`src/rtl/wb_regfile_stage_if.sv`:
```
// Trace drain port of the write-back stage: valid/ready handshake carrying {rd, value}.
interface wb_regfile_stage_if #(
   parameter int DATA_W = 32,
   parameter int ADDR_W = 5
);
   logic                     trace_valid;
   logic                     trace_ready;
   logic                     trace_full;
   logic [ADDR_W+DATA_W-1:0] trace_data;

   modport master (output trace_valid, trace_data, trace_full, input trace_ready);
   modport slave  (input trace_valid, trace_data, trace_full, output trace_ready);
endinterface

```
`src/rtl/wb_regfile_stage.sv`:
```
// Write-back stage: commits EXE/WB results to the register file, bypasses to ID reads,
// counts retirements and records every register write in a drop-on-full trace FIFO.
module wb_regfile_stage #(
   parameter int DATA_W      = 32,
   parameter int ADDR_W      = 5,
   parameter int TRACE_DEPTH = 4
) (
   input  logic              clk,
   input  logic              rst,
   input  logic              valid_EXE_WB,
   input  logic              regwrite_EXE_WB,
   input  logic [ADDR_W-1:0] rd_EXE_WB,
   input  logic [DATA_W-1:0] aluout_EXE_WB,
   input  logic [ADDR_W-1:0] rs1_addr,
   input  logic [ADDR_W-1:0] rs2_addr,
   output logic [DATA_W-1:0] rs1_data,
   output logic [DATA_W-1:0] rs2_data,
   output logic [31:0]       retire_count,
   output logic [7:0]        trace_drop_count,
   wb_regfile_stage_if.master trace
);
   localparam int NREG  = 1 << ADDR_W;
   localparam int PTR_W = $clog2(TRACE_DEPTH);
   localparam int CNT_W = $clog2(TRACE_DEPTH + 1);

   typedef struct packed {
      logic [ADDR_W-1:0] rd;
      logic [DATA_W-1:0] val;
   } trace_t;

   logic              commit, wr, push, pop, push_ok;
   logic [DATA_W-1:0] regfile [NREG];
   trace_t            fifo    [TRACE_DEPTH];
   logic [PTR_W-1:0]  rd_ptr, wr_ptr;
   logic [CNT_W-1:0]  count;
   logic              full;

   assign commit  = valid_EXE_WB;
   assign wr      = commit & regwrite_EXE_WB & (rd_EXE_WB != '0);
   assign full    = (count == CNT_W'(TRACE_DEPTH));
   assign push    = wr;
   assign pop     = trace.trace_valid & trace.trace_ready;
   // A pop in the same cycle frees the slot, so a push while full is still accepted.
   assign push_ok = push & (~full | pop);

   always_ff @(posedge clk or negedge rst) begin
      if (!rst) begin
         for (int i = 0; i < NREG; i++) regfile[i] <= '0;
      end else if (wr) begin
         regfile[rd_EXE_WB] <= aluout_EXE_WB;
      end
   end

   logic [1:0][ADDR_W-1:0] ra;
   assign ra = {rs2_addr, rs1_addr};

   for (genvar p = 0; p < 2; p++) begin : g_rd
      logic [DATA_W-1:0] q;
      always_comb begin
         if (ra[p] == '0)                   q = '0;
         else if (wr && rd_EXE_WB == ra[p]) q = aluout_EXE_WB;
         else                               q = regfile[ra[p]];
      end
   end

   assign rs1_data = g_rd[0].q;
   assign rs2_data = g_rd[1].q;

   always_ff @(posedge clk or negedge rst) begin
      if (!rst) retire_count <= '0;
      else if (commit) retire_count <= retire_count + 32'd1;
   end

   // TRACE_DEPTH is a power of two, so pointers wrap by natural overflow.
   always_ff @(posedge clk or negedge rst) begin
      if (!rst) begin
         for (int i = 0; i < TRACE_DEPTH; i++) fifo[i] <= '0;
         rd_ptr           <= '0;
         wr_ptr           <= '0;
         count            <= '0;
         trace_drop_count <= '0;
      end else begin
         if (push_ok) begin
            fifo[wr_ptr] <= '{rd: rd_EXE_WB, val: aluout_EXE_WB};
            wr_ptr       <= wr_ptr + 1'b1;
         end
         if (pop) rd_ptr <= rd_ptr + 1'b1;
         case ({push_ok, pop})
            2'b10:   count <= count + 1'b1;
            2'b01:   count <= count - 1'b1;
            default: count <= count;
         endcase
         if (push && !push_ok && trace_drop_count != 8'hFF)
            trace_drop_count <= trace_drop_count + 8'd1;
      end
   end

   assign trace.trace_valid = (count != '0);
   assign trace.trace_full  = full;
   assign trace.trace_data  = fifo[rd_ptr];
endmodule

```
`src/flat_wrapper.sv`:
```
// flat-port wrapper written by rule: the top's interface ports become plain ports
module wb_regfile_stage_flat 
#(
   parameter int DATA_W      = 32,
   parameter int ADDR_W      = 5,
   parameter int TRACE_DEPTH = 4
)
  (clk, rst, valid_EXE_WB, regwrite_EXE_WB, rd_EXE_WB, aluout_EXE_WB, rs1_addr, rs2_addr, rs1_data, rs2_data, retire_count, trace_drop_count, trace_trace_valid, trace_trace_data, trace_trace_full, trace_trace_ready);
  wb_regfile_stage_if #(.DATA_W(DATA_W), .ADDR_W(ADDR_W)) trace_i ();
  input  logic clk;
  input  logic rst;
  input  logic valid_EXE_WB;
  input  logic regwrite_EXE_WB;
  input  logic [ADDR_W-1:0] rd_EXE_WB;
  input  logic [DATA_W-1:0] aluout_EXE_WB;
  input  logic [ADDR_W-1:0] rs1_addr;
  input  logic [ADDR_W-1:0] rs2_addr;
  output logic [DATA_W-1:0] rs1_data;
  output logic [DATA_W-1:0] rs2_data;
  output logic [31:0] retire_count;
  output logic [7:0] trace_drop_count;
  output wire logic [$bits(trace_i.trace_valid)-1:0] trace_trace_valid;
  output wire logic [$bits(trace_i.trace_data)-1:0] trace_trace_data;
  output wire logic [$bits(trace_i.trace_full)-1:0] trace_trace_full;
  input wire logic [$bits(trace_i.trace_ready)-1:0] trace_trace_ready;
  assign trace_trace_valid = trace_i.trace_valid;
  assign trace_trace_data = trace_i.trace_data;
  assign trace_trace_full = trace_i.trace_full;
  assign trace_i.trace_ready = trace_trace_ready;
  wb_regfile_stage #(.DATA_W(DATA_W), .ADDR_W(ADDR_W), .TRACE_DEPTH(TRACE_DEPTH)) u_core (.clk(clk), .rst(rst), .valid_EXE_WB(valid_EXE_WB), .regwrite_EXE_WB(regwrite_EXE_WB), .rd_EXE_WB(rd_EXE_WB), .aluout_EXE_WB(aluout_EXE_WB), .rs1_addr(rs1_addr), .rs2_addr(rs2_addr), .rs1_data(rs1_data), .rs2_data(rs2_data), .retire_count(retire_count), .trace_drop_count(trace_drop_count), .trace(trace_i));
endmodule
```
`config.mk`:
```
export PLATFORM = asap7
export DESIGN_NAME = wb_regfile_stage_flat
export DESIGN_NICKNAME = d
export VERILOG_FILES = /design/src/rtl/wb_regfile_stage_if.sv /design/src/rtl/wb_regfile_stage.sv /design/src/flat_wrapper.sv
export SDC_FILE = /design/constraint.sdc
export NUM_CORES = 2
export LEC_CHECK = 0
export BUFFER_PORTS_ARGS = -buffer_cell BUFx2_ASAP7_75t_R
export CORE_ASPECT_RATIO = 0.8
export CORE_MARGIN = 1.2
export CORE_UTILIZATION = 65
export CORNER = BC
export CTS_BUF_LIST = BUFx8_ASAP7_75t_R
export DETAILED_ROUTE_END_ITERATION = 16
export PLACE_DENSITY = 0.85
export SLEW_MARGIN = 20
export SYNTH_ARGS = -nofsm -noshare
export SYNTH_HDL_FRONTEND = slang
export SYNTH_SLANG_ARGS = --single-unit
```
`constraint.sdc`:
```
# times in ps, capacitances in fF
create_clock -name clk -period 770 [get_ports clk]
set_clock_uncertainty 10 [all_clocks]
set_input_delay 77 -clock clk [delete_from_list [all_inputs] [get_ports clk]]
set_output_delay 77 -clock clk [all_outputs]
set_load 0.5 [all_outputs]
```
`asap7_excerpts/config.mk`:
```
# Excerpt of asap7/config.mk
# The design's config.mk overrides what is set with ?=.
export DONT_USE_CELLS          = *x1p*_ASAP7* *xp*_ASAP7*
export DONT_USE_CELLS          += SDF* ICG*
export MIN_ROUTING_LAYER       ?= M2
export MIN_CLK_ROUTING_LAYER   ?= M4
export MAX_ROUTING_LAYER       ?= M7
```
`asap7_excerpts/tech.lef`:
```
# Excerpt of asap7/lef/asap7_tech_1x_201209.lef
LAYER M2
  TYPE ROUTING ;
  DIRECTION HORIZONTAL ;
  WIDTH 0.018 ;
  PITCH 0.045 0.036 ;
END M2
LAYER M3
  TYPE ROUTING ;
  DIRECTION VERTICAL ;
  PITCH 0.036 ;
  WIDTH 0.018 ;
END M3
LAYER M4
  TYPE ROUTING ;
  DIRECTION HORIZONTAL ;
  PITCH 0.048 ;
  WIDTH 0.024 ;
END M4
LAYER M5
  TYPE ROUTING ;
  DIRECTION VERTICAL ;
  PITCH 0.048 ;
  WIDTH 0.024 ;
END M5
LAYER M6
  TYPE ROUTING ;
  DIRECTION HORIZONTAL ;
  PITCH 0.064 ;
  WIDTH 0.032 ;
END M6
LAYER M7
  TYPE ROUTING ;
  DIRECTION VERTICAL ;
  PITCH 0.064 ;
  WIDTH 0.032 ;
  TYPE ROUTING ;
  DIRECTION VERTICAL ;
END M7
# Excerpt of asap7/lef/asap7sc7p5t_28_R_1x_220121a.lef
SITE asap7sc7p5t
  CLASS CORE ;
  SIZE 0.054 BY 0.270 ;
END asap7sc7p5t
```
`asap7_excerpts/setRC.tcl`:
```
# Excerpt of asap7/setRC.tcl
# Resistance in kohm and capacitance in fF, per um of wire. Final timing uses extracted values instead.
set_layer_rc -layer M2 -resistance 4.62311E-02 -capacitance 1.84542E-01
set_layer_rc -layer M3 -resistance 3.63251E-02 -capacitance 1.53955E-01
set_layer_rc -layer M4 -resistance 2.03083E-02 -capacitance 1.89434E-01
set_layer_rc -layer M5 -resistance 1.93005E-02 -capacitance 1.71593E-01
set_layer_rc -layer M6 -resistance 1.18619E-02 -capacitance 1.76146E-01
set_layer_rc -layer M7 -resistance 1.25311E-02 -capacitance 1.47030E-01
set_wire_rc -signal -resistance 3.23151E-02 -capacitance 1.73323E-01
set_wire_rc -clock -resistance 5.13971E-02 -capacitance 1.44549E-01
```
`asap7_excerpts/cells.lib`:
```
/* Parts of the Liberty data used for synthesis and timing (excerpt, values as in the source).
   Cells: for some kinds of gate, the type with the most total area after synthesis. Some cells of
   the worst setup path after synthesis are included. Delay tables are given for some arcs of that
   path, cut to the rows and columns near its slews and loads. Further tables are examples, with
   their first few index points only. Units and nominal conditions, the same in each file, are given
   once. Other cells, attributes and tables are omitted. */
/* asap7/lib/NLDM/asap7sc7p5t_AO_RVT_FF_nldm_211120.lib.gz */
library (asap7sc7p5t_AO_RVT_FF_nldm_211120) {
  delay_model : table_lookup;
  capacitive_load_unit (1,ff);
  leakage_power_unit : "1pW";
  time_unit : "1ps";
  voltage_unit : "1V";
  nom_temperature : 0;
  nom_voltage : 0.77;
  operating_conditions (PVT_0P77V_0C) {
    process : 1;
    temperature : 0;
    voltage : 0.77;
  }
  power_lut_template (power_template_7x7_x1) {
    variable_1 : input_transition_time;
    variable_2 : total_output_net_capacitance;
  }
  cell (AO21x1_ASAP7_75t_R) {
    area : 0.08748;
    leakage_power () {
      value : 82.0151;
    }
    pin (Y) {
      direction : output;
      function : "(A1 * A2) + (B)";
      internal_power () {
        related_pin : "B";
        when : "(!A1 * !A2)";
        rise_power (power_template_7x7_x1) {
          index_1 ("5, 10, 20");
          index_2 ("0.72, 1.44, 2.88");
          values ( \
            "0.124563, 0.130423, 0.135505", \
            "0.118582, 0.123404, 0.128664", \
            "0.11508, 0.119451, 0.125006" \
          );
        }
      }
    }
    pin (A1) {
      direction : input;
      capacitance : 0.620008;
    }
    pin (A2) {
      direction : input;
      capacitance : 0.634173;
    }
    pin (B) {
      direction : input;
      capacitance : 0.634463;
    }
  }
}
/* asap7/lib/NLDM/asap7sc7p5t_INVBUF_RVT_FF_nldm_220122.lib.gz */
library (asap7sc7p5t_INVBUF_RVT_FF_nldm_211120) {
  lu_table_template (delay_template_7x7_x1) {
    variable_1 : input_net_transition;
    variable_2 : total_output_net_capacitance;
  }
  cell (BUFx2_ASAP7_75t_R) {
    area : 0.0729;
    pin (Y) {
      direction : output;
      function : "A";
      timing () {
        related_pin : "A";
        timing_sense : positive_unate;
        timing_type : combinational;
        cell_rise (delay_template_7x7_x1) {
          index_1 ("5, 10, 20, 40");
          index_2 ("2.88, 5.76, 11.52");
          values ( \
            "15.1458, 19.2469, 27.0069", \
            "16.6819, 20.7855, 28.5441", \
            "19.4002, 23.4934, 31.2509", \
            "23.184, 27.2907, 35.1222" \
          );
        }
      }
    }
    pin (A) {
      direction : input;
      capacitance : 0.577042;
    }
  }
}
/* asap7/lib/NLDM/asap7sc7p5t_OA_RVT_FF_nldm_211120.lib.gz */
library (asap7sc7p5t_OA_RVT_FF_nldm_211120) {
  lu_table_template (delay_template_7x7_x1) {
    variable_1 : input_net_transition;
    variable_2 : total_output_net_capacitance;
  }
  cell (OA211x2_ASAP7_75t_R) {
    area : 0.11664;
    leakage_power () {
      value : 109.87;
    }
    pin (Y) {
      direction : output;
      function : "(A1 * B * C) + (A2 * B * C)";
    }
    pin (A1) {
      direction : input;
      capacitance : 0.541166;
    }
    pin (A2) {
      direction : input;
      capacitance : 0.570419;
    }
    pin (B) {
      direction : input;
      capacitance : 0.437017;
    }
    pin (C) {
      direction : input;
      capacitance : 0.447261;
    }
  }
  cell (OA21x2_ASAP7_75t_R) {
    area : 0.10206;
    pin (Y) {
      direction : output;
      function : "(A1 * B) + (A2 * B)";
      timing () {
        related_pin : "A2";
        timing_sense : positive_unate;
        timing_type : combinational;
        cell_fall (delay_template_7x7_x1) {
          index_1 ("5, 10, 20");
          index_2 ("1.44, 2.88, 5.76");
          values ( \
            "16.8908, 19.3758, 23.4994", \
            "18.2879, 20.7219, 24.8418", \
            "21.2878, 23.7336, 27.8441" \
          );
        }
      }
    }
    pin (A1) {
      direction : input;
      capacitance : 0.618357;
    }
    pin (A2) {
      direction : input;
      capacitance : 0.64849;
    }
    pin (B) {
      direction : input;
      capacitance : 0.636321;
    }
  }
}
/* asap7/lib/NLDM/asap7sc7p5t_SIMPLE_RVT_FF_nldm_211120.lib.gz */
library (asap7sc7p5t_SIMPLE_RVT_FF_nldm_250407) {
  lu_table_template (delay_template_7x7) {
    variable_1 : input_net_transition;
    variable_2 : total_output_net_capacitance;
  }
  cell (NAND2x1_ASAP7_75t_R) {
    area : 0.08748;
    pin (Y) {
      direction : output;
      function : "(!A) + (!B)";
      timing () {
        related_pin : "B";
        timing_sense : negative_unate;
        timing_type : combinational;
        cell_fall (delay_template_7x7) {
          index_1 ("20, 40, 80");
          index_2 ("0.72, 1.44");
          values ( \
            "7.52647, 9.95867", \
            "9.01385, 12.2779", \
            "10.4924, 14.7092" \
          );
        }
      }
    }
    pin (A) {
      direction : input;
      capacitance : 1.07898;
    }
    pin (B) {
      direction : input;
      capacitance : 1.08055;
    }
  }
  cell (OR5x1_ASAP7_75t_R) {
    area : 0.11664;
    pin (Y) {
      direction : output;
      function : "(A) + (B) + (C) + (D) + (E)";
      timing () {
        related_pin : "D";
        timing_sense : positive_unate;
        timing_type : combinational;
        cell_fall (delay_template_7x7) {
          index_1 ("5, 10");
          index_2 ("0.72, 1.44, 2.88");
          values ( \
            "31.0154, 34.1902, 39.3472", \
            "31.9488, 35.1254, 40.2692" \
          );
        }
      }
    }
    pin (A) {
      direction : input;
      capacitance : 0.56734;
    }
    pin (B) {
      direction : input;
      capacitance : 0.522478;
    }
    pin (C) {
      direction : input;
      capacitance : 0.520474;
    }
    pin (D) {
      direction : input;
      capacitance : 0.52088;
    }
    pin (E) {
      direction : input;
      capacitance : 0.561649;
    }
  }
}
/* asap7/lib/NLDM/asap7sc7p5t_SEQ_RVT_FF_nldm_220123.lib */
library (asap7sc7p5t_SEQ_RVT_FF_nldm_220123) {
  power_lut_template (passive_power_template_7x1) {
    variable_1 : input_transition_time;
  }
  cell (DFFASRHQNx1_ASAP7_75t_R) {
    area : 0.37908;
    leakage_power () {
      value : 190.671;
    }
    pin (QN) {
      direction : output;
      function : "IQN";
    }
    pin (CLK) {
      direction : input;
      capacitance : 0.503152;
      internal_power () {
        when : "(!D * !RESETN * !SETN * !QN)";
        rise_power (passive_power_template_7x1) {
          index_1 ("5, 10, 20");
          values ( \
            "0.3345, 0.32966, 0.324972" \
          );
        }
      }
    }
    pin (D) {
      direction : input;
      capacitance : 0.623429;
    }
    pin (RESETN) {
      direction : input;
      capacitance : 0.802909;
    }
    pin (SETN) {
      direction : input;
      capacitance : 1.16446;
    }
    ff (IQN,IQNN) {
      clear : "!SETN";
      clocked_on : "CLK";
      next_state : "!D";
      preset : "!RESETN";
    }
  }
}
```
* Word-level counts from Yosys, hierarchy flattened
Cells that the tools add are included.
** Operators by class
- Add/sub/neg operators :: 6
- Multipliers :: 0
- Div/mod/pow operators :: 0
- Order comparisons :: 7
- Eq/ne operators :: 6
- Shifts and indexed selects :: 0
- Mux-type cells :: 20
- Bitwise operators :: 11
- Reductions and logical operators :: 12
** Operators by type and width (count)
- 1024-bit bitwise mux :: 1
- 32-bit binary-select mux with 5-bit select :: 2
- 32-bit two-way mux :: 9
- 32-bit demux with 5-bit select :: 1
- 148-bit bitwise mux :: 1
- 37-bit two-way mux :: 3
- 37-bit binary-select mux with 2-bit select :: 1
- 37-bit demux with 2-bit select :: 1
- 32-bit by 1-bit adder with 32-bit output, second input constant :: 1
- 6-bit >= comparator, second input constant :: 3
- 5-bit inverter with 6-bit output :: 3
- 5-bit == test :: 2
- 5-bit logical NOT :: 2
- 8-bit by 1-bit adder with 8-bit output, second input constant :: 1
- 8-bit != test, second input constant :: 1
- 3-bit >= comparator, second input constant :: 2
- 1-bit logical AND :: 6
- 6-bit by 1-bit < comparator with 1-bit output, second input constant :: 1
- 2-bit inverter with 3-bit output :: 2
- 3-bit one-hot mux with 2 select lines :: 1
- 5-bit nonzero test :: 1
- 2-bit by 1-bit adder with 2-bit output, second input constant :: 2
- 1-bit bitwise AND :: 4
- 3-bit by 1-bit adder with 3-bit output, second input constant :: 1
- 10 further kinds :: 10
** Storage, ports and cells
- Flip-flop bits (word level) :: 1219
- Bits in latches :: 0
- Memory bits (writable) :: 0
- ROM bits :: 0
- Input port bits :: 52
- Word-level logic and storage cells :: 107
- Memories :: 0

* Longest topological paths before layout
- Depth after elaboration :: 7
- Depth in mapped cells :: 10
- Depth with buffers taken out :: 6

* Worst setup path before layout
No wires, ideal clock.
- Kind :: input to output
- Start point :: in rs2_addr[1]
- End point :: out rs2_data[22]
- Data arrival time :: 283.2 ps
- Data required time :: 683.0 ps
- Setup slack :: 399.8 ps
- Cell stages on the path :: 9
- Cell sequence :: BUFx2 BUFx2 BUFx2 BUFx2 NAND2x1 OA211x2 OA21x2 OR5x1 OA211x2
** Between the ends
- Word-level cells in the longest chain between the ends :: 6
** RTL lines
- start, declared :: line flat_wrapper.sv:17 : input logic [ADDR_W-1:0] rs2_addr;
- 5-bit inverter with 6-bit output (implied by the code) :: line wb_regfile_stage.sv:62 : else q = regfile[ra[p]];
- 32-bit binary-select mux with 5-bit select :: line wb_regfile_stage.sv:62
- 32-bit two-way mux (implied by the code) (2 in a row) :: line wb_regfile_stage.sv:62
- 32-bit two-way mux :: line wb_regfile_stage.sv:61 : else if (wr && rd_EXE_WB == ra[p]) q = aluout_EXE_WB;
- 32-bit two-way mux * :: line wb_regfile_stage.sv:60 : if (ra[p] == '0) q = '0;
- end, declared :: line flat_wrapper.sv:19 : output logic [DATA_W-1:0] rs2_data;
Every way passes the cells marked *; elsewhere a longest branch is shown, timed or not. The select of a mux whose other input is x is not followed.

* Worst setup path in the final report
- Start point :: in rs2_addr[0]
- End point :: out rs2_data[9]
The elaborated chain is that of the path after synthesis.

* Cells and area after synthesis, for the excerpt's cell types
** Instances and area
- DFFASRHQNx1 :: count 1187, total area 449.968 um^2
- AO21x1 :: count 1415, total area 123.784 um^2
- OA211x2 :: count 919, total area 107.192 um^2
- NAND2x1 :: count 882, total area 77.157 um^2
- BUFx2 :: count 818, total area 59.632 um^2
- OA21x2 :: count 364, total area 37.150 um^2
- OR5x1 :: count 28, total area 3.266 um^2
- other types (26) :: count 2531, total area 202.633 um^2
- all cells :: count 8144, total area 1060.782 um^2

* Worst setup path after synthesis, arc by arc
No wires, ideal clock.
** Launch
- Kind :: input to output
- Input arrival :: 77.0 ps
** Arcs
- BUFx2 :: timing arc A to Y, transitions rise to rise, slew at the input 0.0 ps, fanout 9, load 5.30 fF, arc delay 17.1 ps
- BUFx2 :: timing arc A to Y, transitions rise to rise, slew at the input 18.6 ps, fanout 10, load 6.21 fF, arc delay 23.7 ps
- BUFx2 :: timing arc A to Y, transitions rise to rise, slew at the input 21.4 ps, fanout 10, load 9.28 fF, arc delay 28.5 ps
- BUFx2 :: timing arc A to Y, transitions rise to rise, slew at the input 30.5 ps, fanout 10, load 10.79 fF, arc delay 32.3 ps
- NAND2x1 :: timing arc B to Y, transitions rise to fall, slew at the input 35.0 ps, fanout 1, load 0.43 fF, arc delay 7.4 ps
- OA211x2 :: timing arc B to Y, transitions fall to fall, slew at the input 10.1 ps, fanout 1, load 0.65 fF, arc delay 25.6 ps
- OA21x2 :: timing arc A2 to Y, transitions fall to fall, slew at the input 9.3 ps, fanout 1, load 0.52 fF, arc delay 16.5 ps
- OR5x1 :: timing arc D to Y, transitions fall to fall, slew at the input 5.8 ps, fanout 1, load 0.43 fF, arc delay 29.9 ps
- OA211x2 :: timing arc B to Y, transitions fall to fall, slew at the input 9.7 ps, fanout 1, load 0.50 fF, arc delay 25.2 ps
** At the end point
- Data arrival time :: 283.2 ps
- Data required time :: 683.0 ps
- Setup slack :: 399.8 ps

==> summary.md <==
| Metric | Value |
|---|---|
| Vias in the first global route | between 70,000 and 80,000 |
| Worst reg2reg endpoint | u_core.fifo[62] |
| Final instance area | roughly 0.0011 mm2 |
| Worst slew margin | 14.5% |
| Share of cells above drive strength 1 | between 20% and 30% |
| DIE AREA | 0.00183 mm2 |
| Rows | about 130 |
| Setup Crit Path Kind | primary input to output port |
| Setup TNS | 0 ps |
| Total of warnings raised by yosys | 1 |
| Simple-Gate Fraction of Synth Area | approximately a fifth |
| Antenna cells | 0 |
| Final design utilization | approximately 70% |
| Final ANT Viol Nets | 0 |
| Setup violators final | 0 |
| Synthesized-area fraction occupied by adder cells | 0% |
| Die Wd | around 48 um |
| Pin count of the biggest net entering global routing | between 150 and 200 |
| Synthesis-stage register bit count | 1,187 |
| Top-level I/O count | 195 |
| Peak VDD IR | between 3 and 4 mV |
| Final HPWL DP | 18,300 um |
| Via count | roughly 84,000 |
| Final Hold Fails | 0 |
| Post-Synthesis Cells | 8,144 |
| Drt total wl | around 31,000 um |
| Minimum clock period | a little under 600 ps |
| Placeable Area | 0.00162 mm2 |
| Setup Fix Bufs, Post-CTS | 0 |
| Unrepaired setup endpoints after global routing | no |
| Clock Path Buffers | 3 |
| Fmax | 1680 MHz |
| Slew Viols, Final | 0 |
| Most common cell after layout, fill and taps aside | AO21x1 |
| Post-synthesis xor/xnor area fraction | 0.716% |
| Post-place setup slack | ~220 ps |
| Arr. time, crit path | around 510 ps |
| Status | completed |
| Initial DRC count | approximately 3,000 |
| GRT Total Usage | approximately 20% |
| Global route overflow | 0 |
| Via density | about 9 |
| P&R area growth vs syn | 6.14% |
| Syn Std Cell Area | between 0.001 and 0.0015 mm2 |
| Worst Slack Setup Final | between 150 and 200 ps |
| CTS sink count | 1,187 |
| DR pass1 iterations | 7 |
| Reg2Reg Setup Slack | ~420 ps |
| CTS tree | done |
| Worst r2r path cells | 7 |
| Worst path required time | a little under 700 ps |
| Die height | approximately 39 um |
| Max_cap viols | 0 |
| Root buf cell | BUFx8 |
| Initial Util | 65.5% |
| Seq/Total Area, Yosys | a little over two fifths |
| Syn Area/Cell | roughly 0.13 um2 |
| Tightest Pin Transition | 274 ps |
| DR DRC count | 0 |
| Clock transition at path regs | around 11 ps |
| Hold crit path type | primary input to async pin |
| Pwr/cell area | roughly 7200 mW/mm2 |
| First-pass GRT wire length | around 44,000 um |
| LEAKAGE | ~570 nW |
| Final period util | 77.4% |
| Placed inst area | around 0.0011 mm2 |
| Crit end category | output port |
| CP Launch Type | primary input |
| Clock latency at the later pin of the worst-skew pair | 84 ps |
| Area fraction in compound gates after synthesis | between 20 and 30% |
| Commonest cells after routing, fill and taps aside | AO21x1, DFFASRHQNx1, TIEHIx1 |
| H-tree Lvls | 4 |
| Buffers on Ports | between 150 and 200 |
| Yosys cell types | 33 |
| Critical Path Fanout Max | 93 |
| WL per Instance | 3.27 um |
| TritonCTS buffer count | around 140 |
| R2R Path Start | u_core.count[0] |
| Largest family of logic cells by synthesized area | compound AO/OA/AOI/OAI gates |
| # nets final | approximately 9,000 |
| Routability congestion estimate | a little over 0.6 |
==> metal layers <==
metal | GRT usage [%] | vias to the layer above | wire, um
M1 | - | 27900 | -
M2 | 44.0 | 44800 | 7850
M3 | 38.8 | 10400 | 14400
M4 | 8.76 | 1192 | 7090
M5 | 5.30 | 62 | 1390
M6 | 0.0435 | 14 | 56
M7 | 0.188 | - | 37
==> sequential cells by signal, indices dropped and copies added (netlist names) <==
| name | flops |
|---|---|
| u_core.regfile | 992 |
| u_core.fifo | 148 |
| u_core.retire_count | 32 |
| u_core.trace_drop_count | 8 |
| u_core.count | 3 |
| u_core.rd_ptr | 2 |
| u_core.wr_ptr | 2 |
==> worst max-delay path, cell delays in order <==
cell and delay (ps):
BUFx8 33, INVx3 68, BUFx6f 52, OA211x2 54, OA21x2 18, OR4x1 27, OA211x2 28, AO21x1 27
BUFx2 21
==> where the power goes <==
part | switching (W) | total (W) | internal [W]
logic | 0.00122 | 0.00272 | 0.00150
registers | 0.000590 | 0.00355 | 0.00296
clock network | 0.000867 | 0.00187 | 0.00100
==> cell usage after synthesis <==
library cell  count  area (um2)
OA21x2          364        37.1
DFFASRHQNx1    1187         450
BUFx3             2       0.175
OAI22x1          16        2.33
AO22x1            1       0.131
NOR2x1         1146         100
NOR3x1            2       0.321
OR2x2            92        8.05
OR3x1            55        4.81
XOR2x2            1       0.160
AO222x2           3       0.525
TIEHIx1           1      0.0437
AND2x2           93        8.14
AND4x1           10        1.02
AOI211x1          5       0.875
OA211x2         919         107
XNOR2x2          42        6.74
AND5x1            1       0.117
OR5x1            28        3.27
NAND3x1           1       0.160
OR4x1           136        13.9
NAND2x1         882        77.2
XNOR2x1           4       0.700
AO221x1          47        6.85
OR4x2             1       0.117
AO21x1         1415         124
BUFx2           818        59.6
AO32x1           17        1.98
OR2x4             1       0.117
AND3x1           83        7.26
INVx1           715        31.3
OAI21x1          51        5.95
OR3x4             5       0.656
==> area by class of cell <==
class	count	area, um2
Fill cell	8063	493
Tie cell	1187	51.9
Multi-Input combinational cell	5421	520
Tap cell	333	9.71
Clock buffer	168	29.4
Sequential cell	1187	450
Clock inverter	67	3.44
Timing Repair Buffer	334	30.2
Inverter	715	31.4
==> metrics by stage <==
step / hold slack [ps] / total power [W] / std cells
2_1_floorplan: 27.9 / 0.00578 / 9330
3_3_place_gp: 29.4 / 0.00619 / 9169
5_1_grt: 2.97 / 0.00832 / 9412
3_5_place_dp: 29.9 / 0.00624 / 9169
6_report: 7.80 / 0.00814 / 9412
4_1_cts: 0.772 / 0.00806 / 9405
==> kinds of logic (layout without fill, tap and decap cells) <==
family | Yosys count | in the layout
AND/OR/NAND/NOR | 2536 | 2536
buffers and inverters | 1535 | 1284
flip-flops | 1187 | 1187
XOR/XNOR | 47 | 47
AO/OA/AOI/OAI | 2838 | 2838
other | 1 | 1187
==> worst max path at each step <==
stage | startpoint | to | cells past startpoint
2_1_floorplan | rs2_addr[1] | rs2_data[22] | 9
3_3_place_gp | rs2_addr[0] | rs2_data[9] | 9
3_5_place_dp | rs2_addr[0] | rs2_data[9] | 9
4_1_cts | rs2_addr[0] | rs2_data[9] | 9
5_1_grt | rs2_addr[0] | rs2_data[9] | 9
6_report | rs2_addr[0] | rs2_data[9] | 9
==> timing repair <==
action / 4_1_cts / 5_1_grt
hold buffers: 1 / 1
resized for setup: 0 / 0
hold endpoints to repair: 9 / 14
Note: power is estimated with default switching activity, not from simulation.
